==> config.mk <==
export PLATFORM = asap7
export DESIGN_NAME = mem_bus_arbiter
export DESIGN_NICKNAME = d
export VERILOG_FILES = /design/src/rtl/mem_bus_arbiter.sv
export SDC_FILE = /design/constraint.sdc
export NUM_CORES = 1
export LEC_CHECK = 0
export BUFFER_PORTS_ARGS = -buffer_cell BUFx4_ASAP7_75t_R
export CORE_AREA = 3 3 11 11.2
export CORNER = TC
export DETAILED_ROUTE_END_ITERATION = 10
export DIE_AREA = 0 0 14 14.2
export PLACE_DENSITY = 0.81
export RECOVER_POWER = 50
export SLEW_MARGIN = 25
export SYNTH_ARGS = -nofsm -noshare
export SYNTH_HDL_FRONTEND = slang
export SYNTH_SLANG_ARGS = --single-unit
export TNS_END_PERCENT = 30
==> constraint.sdc <==
# times in ps, capacitances in fF
create_clock -name i_clk -period 290 [get_ports i_clk]
set_input_delay 58 -clock i_clk [delete_from_list [all_inputs] [get_ports i_clk]]
set_output_delay 58 -clock i_clk [all_outputs]
set_load 1 [all_outputs]
==> src/rtl/mem_bus_arbiter.sv <==
// mem_bus_arbiter: shares the single 16-bit memory bus between the nlp16af
// core (fixed priority, no wait input) and a host master. Unlocked host
// accesses use idle core cycles; a locked session holds the core in reset,
// gives the host the bus exclusively, then releases the core after a fixed
// reset hold.
//
// Host handshake: the host raises i_host_req with i_host_wr/addr/wdata and
// holds them stable until it sees o_host_ack. o_host_gnt marks the single
// cycle in which the host access reaches memory; o_host_ack is a one-cycle
// pulse on the following cycle, with read data in o_host_rdata. No grant is
// given in an ack cycle, so a request still held after ack is a new access.
module mem_bus_arbiter #(
  parameter int RST_HOLD     = 4,
  parameter int STARVE_LIMIT = 16
) (
  input  logic        i_clk,
  input  logic        i_rst_n,
  input  logic        i_core_wr,
  input  logic        i_core_rd,
  input  logic [15:0] i_core_addr,
  input  logic [15:0] i_core_wdata,
  output logic [15:0] o_core_rdata,
  output logic        o_core_rst_n,
  input  logic        i_host_req,
  input  logic        i_host_lock,
  input  logic        i_host_wr,
  input  logic [15:0] i_host_addr,
  input  logic [15:0] i_host_wdata,
  output logic        o_host_gnt,
  output logic        o_host_ack,
  output logic [15:0] o_host_rdata,
  output logic        o_host_starve,
  output logic        o_mem_wr,
  output logic        o_mem_rd,
  output logic [15:0] o_mem_addr,
  output logic [15:0] o_mem_wdata,
  input  logic [15:0] i_mem_rdata,
  output logic [1:0]  o_state_dbg
);

  localparam int HW = (RST_HOLD > 1) ? $clog2(RST_HOLD) : 1;
  localparam int SW = $clog2(STARVE_LIMIT + 1);
  localparam logic [HW-1:0] HOLD_LAST  = HW'(RST_HOLD - 1);
  localparam logic [SW-1:0] STARVE_MAX = SW'(STARVE_LIMIT);

  typedef enum logic [1:0] {
    ST_RUN     = 2'd0,
    ST_HALT    = 2'd1,
    ST_RELEASE = 2'd2
  } state_t;

  state_t          state_q, state_d;
  logic [HW-1:0]   hold_q, hold_d;
  logic            core_rst_n_q, core_rst_n_d;
  logic            ack_q, ack_d;
  logic [15:0]     rdata_q, rdata_d;
  logic            starve_q, starve_d;
  logic [SW-1:0]   scnt_q, scnt_d;
  logic            in_run, in_halt, gnt;

  assign in_run  = (state_q == ST_RUN);
  assign in_halt = (state_q == ST_HALT);

  // Host may use the bus in RUN only when the core is idle and no lock is
  // pending; in HALT it owns the bus. Never in an ack cycle.
  assign gnt = i_host_req & ~ack_q &
               ((in_run & ~i_core_rd & ~i_core_wr & ~i_host_lock) | in_halt);

  assign o_host_gnt    = gnt;
  assign o_host_ack    = ack_q;
  assign o_host_rdata  = rdata_q;
  assign o_host_starve = starve_q;
  assign o_core_rst_n  = core_rst_n_q;
  assign o_core_rdata  = i_mem_rdata;
  assign o_state_dbg   = state_q;

  // Memory mux: granted host, else core in RUN, else quiet bus.
  always_comb begin
    o_mem_wr    = 1'b0;
    o_mem_rd    = 1'b0;
    o_mem_addr  = 16'h0000;
    o_mem_wdata = 16'h0000;
    if (gnt) begin
      o_mem_wr    = i_host_wr;
      o_mem_rd    = ~i_host_wr;
      o_mem_addr  = i_host_addr;
      o_mem_wdata = i_host_wdata;
    end else if (in_run) begin
      o_mem_wr    = i_core_wr;
      o_mem_rd    = i_core_rd;
      o_mem_addr  = i_core_addr;
      o_mem_wdata = i_core_wdata;
    end
  end

  // Next-state logic for the ownership FSM and the release hold counter.
  always_comb begin
    state_d = state_q;
    hold_d  = hold_q;
    case (state_q)
      ST_RUN: begin
        if (i_host_req & i_host_lock & ~ack_q) state_d = ST_HALT;
      end
      ST_HALT: begin
        if (~i_host_lock & ~gnt & ~ack_q) begin
          state_d = ST_RELEASE;
          hold_d  = '0;
        end
      end
      ST_RELEASE: begin
        if (i_host_req & i_host_lock) state_d = ST_HALT;
        else if (hold_q == HOLD_LAST) state_d = ST_RUN;
        else hold_d = hold_q + HW'(1);
      end
      default: state_d = ST_RELEASE;
    endcase
    // Core reset follows the state being entered, so it changes on the
    // same edge as the state.
    core_rst_n_d = (state_d == ST_RUN);
  end

  // Transfer completion and starvation tracking.
  always_comb begin
    ack_d   = gnt;
    rdata_d = (gnt & ~i_host_wr) ? i_mem_rdata : rdata_q;
    scnt_d  = scnt_q;
    if (~i_host_req | ack_q) scnt_d = '0;
    else if (in_run & ~gnt & (scnt_q < STARVE_MAX)) scnt_d = scnt_q + SW'(1);
    starve_d = (scnt_d >= STARVE_MAX);
  end

  // State registers; reset discards any pending ack.
  always_ff @(posedge i_clk or negedge i_rst_n) begin
    if (!i_rst_n) begin
      state_q      <= ST_RELEASE;
      hold_q       <= '0;
      core_rst_n_q <= 1'b0;
      ack_q        <= 1'b0;
      rdata_q      <= 16'h0000;
      starve_q     <= 1'b0;
      scnt_q       <= '0;
    end else begin
      state_q      <= state_d;
      hold_q       <= hold_d;
      core_rst_n_q <= core_rst_n_d;
      ack_q        <= ack_d;
      rdata_q      <= rdata_d;
      starve_q     <= starve_d;
      scnt_q       <= scnt_d;
    end
  end

endmodule

==> metrics <==
vias per inst=6.42; min Tclk post-route=335 ps; nets@finish=458; relative slew slack=62.5%; Post-Syn Area=26.2 µm²; Clock Latency Late Sink=52 ps; RSZ-0062 raised after global routing=true; vias in the first global route=2646; crit path kind=flop to output port; Avg Inst Size Synth=0.138 µm²; Routed WL=1.22 mm; Final setup viols=35; row count=29; Async S/R FF share, synth=100%; first-pass detailed-route iteration total=4; drt wl/cell=2.84 µm; Final period util=116%; CTS tree=built; antenna-violating nets left=0; pwr dens=17400 mW/mm²; Hold Slack=14.5 ps; most frequent cells in the layout=BUFx4, BUFx6f, AO22x2, DFFASRHQNx1, TIEHIx1; I/O pin count=159; main flop type after synthesis=DFFASRHQNx1; IO buf count=158; first-pass GRT wire length=1.69 mm; die height=14.2 µm; M4 wire length=165 µm; Clock transition at path regs=47 ps; max-cap check violation count=0; cells after synthesis=189; share of post-route cells with drive strength above 1=67.0%; crit path capture type=output port; M2 Wirelength=298 µm; M3 WL=501 µm; Inserted Diodes=0; Bufs on Longest Clock Path=2; commonest non-fill, non-tap cell in the layout=BUFx4; Data arrival, critical path=277 ps; final hold vios=0; Max Clk Rate=2980 MHz; Die X=14 µm; setup_tns=-1184 ps; Slew Limit Fails=0; synth-to-layout area growth=78.2%; GRT overflow=0; synthesized flop and latch total=27; # clock sinks=27; Critical Path RT=232 ps; startpoint types=flop; outcome=finished with violations; Tightest Hold Check Type=primary input to async pin; RD Place Congestion=0.583; initial core utilization=42.1%; Netlist cell types=30; failing checks=negative setup slack; largest net degree at the start of global routing=28; Num CTS Buffers=3; Pleak=42.4 nW; 1st-iter DRT viols=91; Die ar.=199 µm²; Core Area=62.2 µm²; final routed DRC violation total=0; Worst Path Max Fanout=13; final core occ=75.0%; GRT Util Overall=7.04%; yosys warns=1; H-tree lvl count=1; # hold bufs at CTS=0; Vias=2747; Worst-Margin Slew=120 ps; Fin Clk Skew=5.09 ps; fin worst setup slack=-45.3 ps; fillcell total=320; Seq/Total Area, Yosys=39.1%; worst slack, placed=-4.28 ps; Detailed Place HPWL=1.08 mm; CTS root buffer=BUFx2; worst vdd ir=4.08 mV
-- metal layers --
layer	vias to the layer above	share of wire [%]	track usage (%)
M1	992	-	-
M6	0	0	0
M3	255	41	12.9
M5	0	21	6.92
M2	1350	25	10.9
M4	150	14	4.45
M7	-	0	0
-- worst max-delay path: stages (launching register included) --
cell         delay (ps)
DFFASRHQNx1          82
AND2x2               33
OA21x2               25
BUFx6f               25
AO22x1               30
BUFx4                27
-- synth_stat cells (2+ instances only) --
master | number | share of area (%)
AND2x2 | 3 | 1.0
AND3x1 | 18 | 6.0
AO21x1 | 2 | 0.67
AO21x2 | 15 | 5.9
AO22x1 | 2 | 1.0
AO22x2 | 31 | 17
AO32x1 | 2 | 0.89
BUFx2 | 18 | 5.0
BUFx3 | 7 | 2.3
BUFx6f | 3 | 1.7
DFFASRHQNx1 | 27 | 39
INVx1 | 24 | 4.0
INVx2 | 2 | 0.45
NAND2x1 | 3 | 1.0
NOR2x1 | 2 | 0.67
OA211x2 | 4 | 1.8
OA21x2 | 5 | 2.0
OAI21x1 | 5 | 2.2
OR3x1 | 2 | 0.67
OR4x1 | 4 | 1.6
-- state kept, by name (all words and copies together) (netlist names) --
| name | cells |
|---|---|
| o_core_rst_n | 1 |
| o_state_dbg | 2 |
| o_host_ack | 1 |
| scnt_q | 5 |
| o_host_rdata | 16 |
| hold_q | 2 |
-- layout make-up --
type	instances	area [µm²]	share of cell area [%]
multi-input combinational	106	12.3	26.4
sequential	27	10.2	22.0
clock inverter	1	0.0875	0.188
tie	27	1.18	2.53
inverter	27	1.28	2.75
timing repair buffer	179	19.6	42.1
clock buffer	3	0.219	0.469
tap	58	1.69	3.63
-- metrics by stage --
step           power [mW]  area (µm²)  instances
3_3_place_gp        0.705        44.2        418
5_1_grt             0.846        46.6        428
6_report            0.810        46.6        428
2_1_floorplan       0.453        27.3        215
3_5_place_dp        0.709        44.2        418
4_1_cts             0.804        46.1        427
-- worst paths after layout --
kind                                                end  cells after the start  slack, ps                      from
max                                      o_mem_addr[15]                      5        -45  o_state_dbg[1]$_DFF_PN1_
min                        o_host_rdata[14]$_DFFE_PN0P_                      1         14                   i_rst_n
max reg2reg                       hold_q[0]$_DFFE_PN0P_                      5         35  o_state_dbg[1]$_DFF_PN1_
min reg2reg                         scnt_q[4]$_DFF_PN0_                      1         57       scnt_q[4]$_DFF_PN0_
max in group asynchronous      o_state_dbg[1]$_DFF_PN1_                      1        212                   i_rst_n
min in group i_clk          o_host_rdata[9]$_DFFE_PN0P_                      2         27            i_mem_rdata[9]
-- logic make-up (layout without fill, tap and decap cells) --
family / after synthesis / after routing / share of synthesized area (%)
AO/OA/AOI/OAI: 69 / 69 / 33.7
buffers and inverters: 55 / 210 / 13.9
flip-flops: 27 / 27 / 39.1
other: 1 / 27 / 0.167
AND/OR/NAND/NOR: 37 / 37 / 13.1
-- power breakdown --
group / total (mW) / switching [mW] / internal (mW)
registers: 0.181 / 0.0217 / 0.159
logic: 0.583 / 0.222 / 0.361
clock network: 0.0470 / 0.0344 / 0.0126
total: 0.810 / 0.278 / 0.533
-- what timing repair did --
item / CTS / global route
gates resized for setup: 53 / 18
gates cloned: 1 / 0
setup buffers: 4 / 1
setup endpoints to repair: 35 / 35
pin swaps: 6 / 9
(Power assumes the default switching activity.)
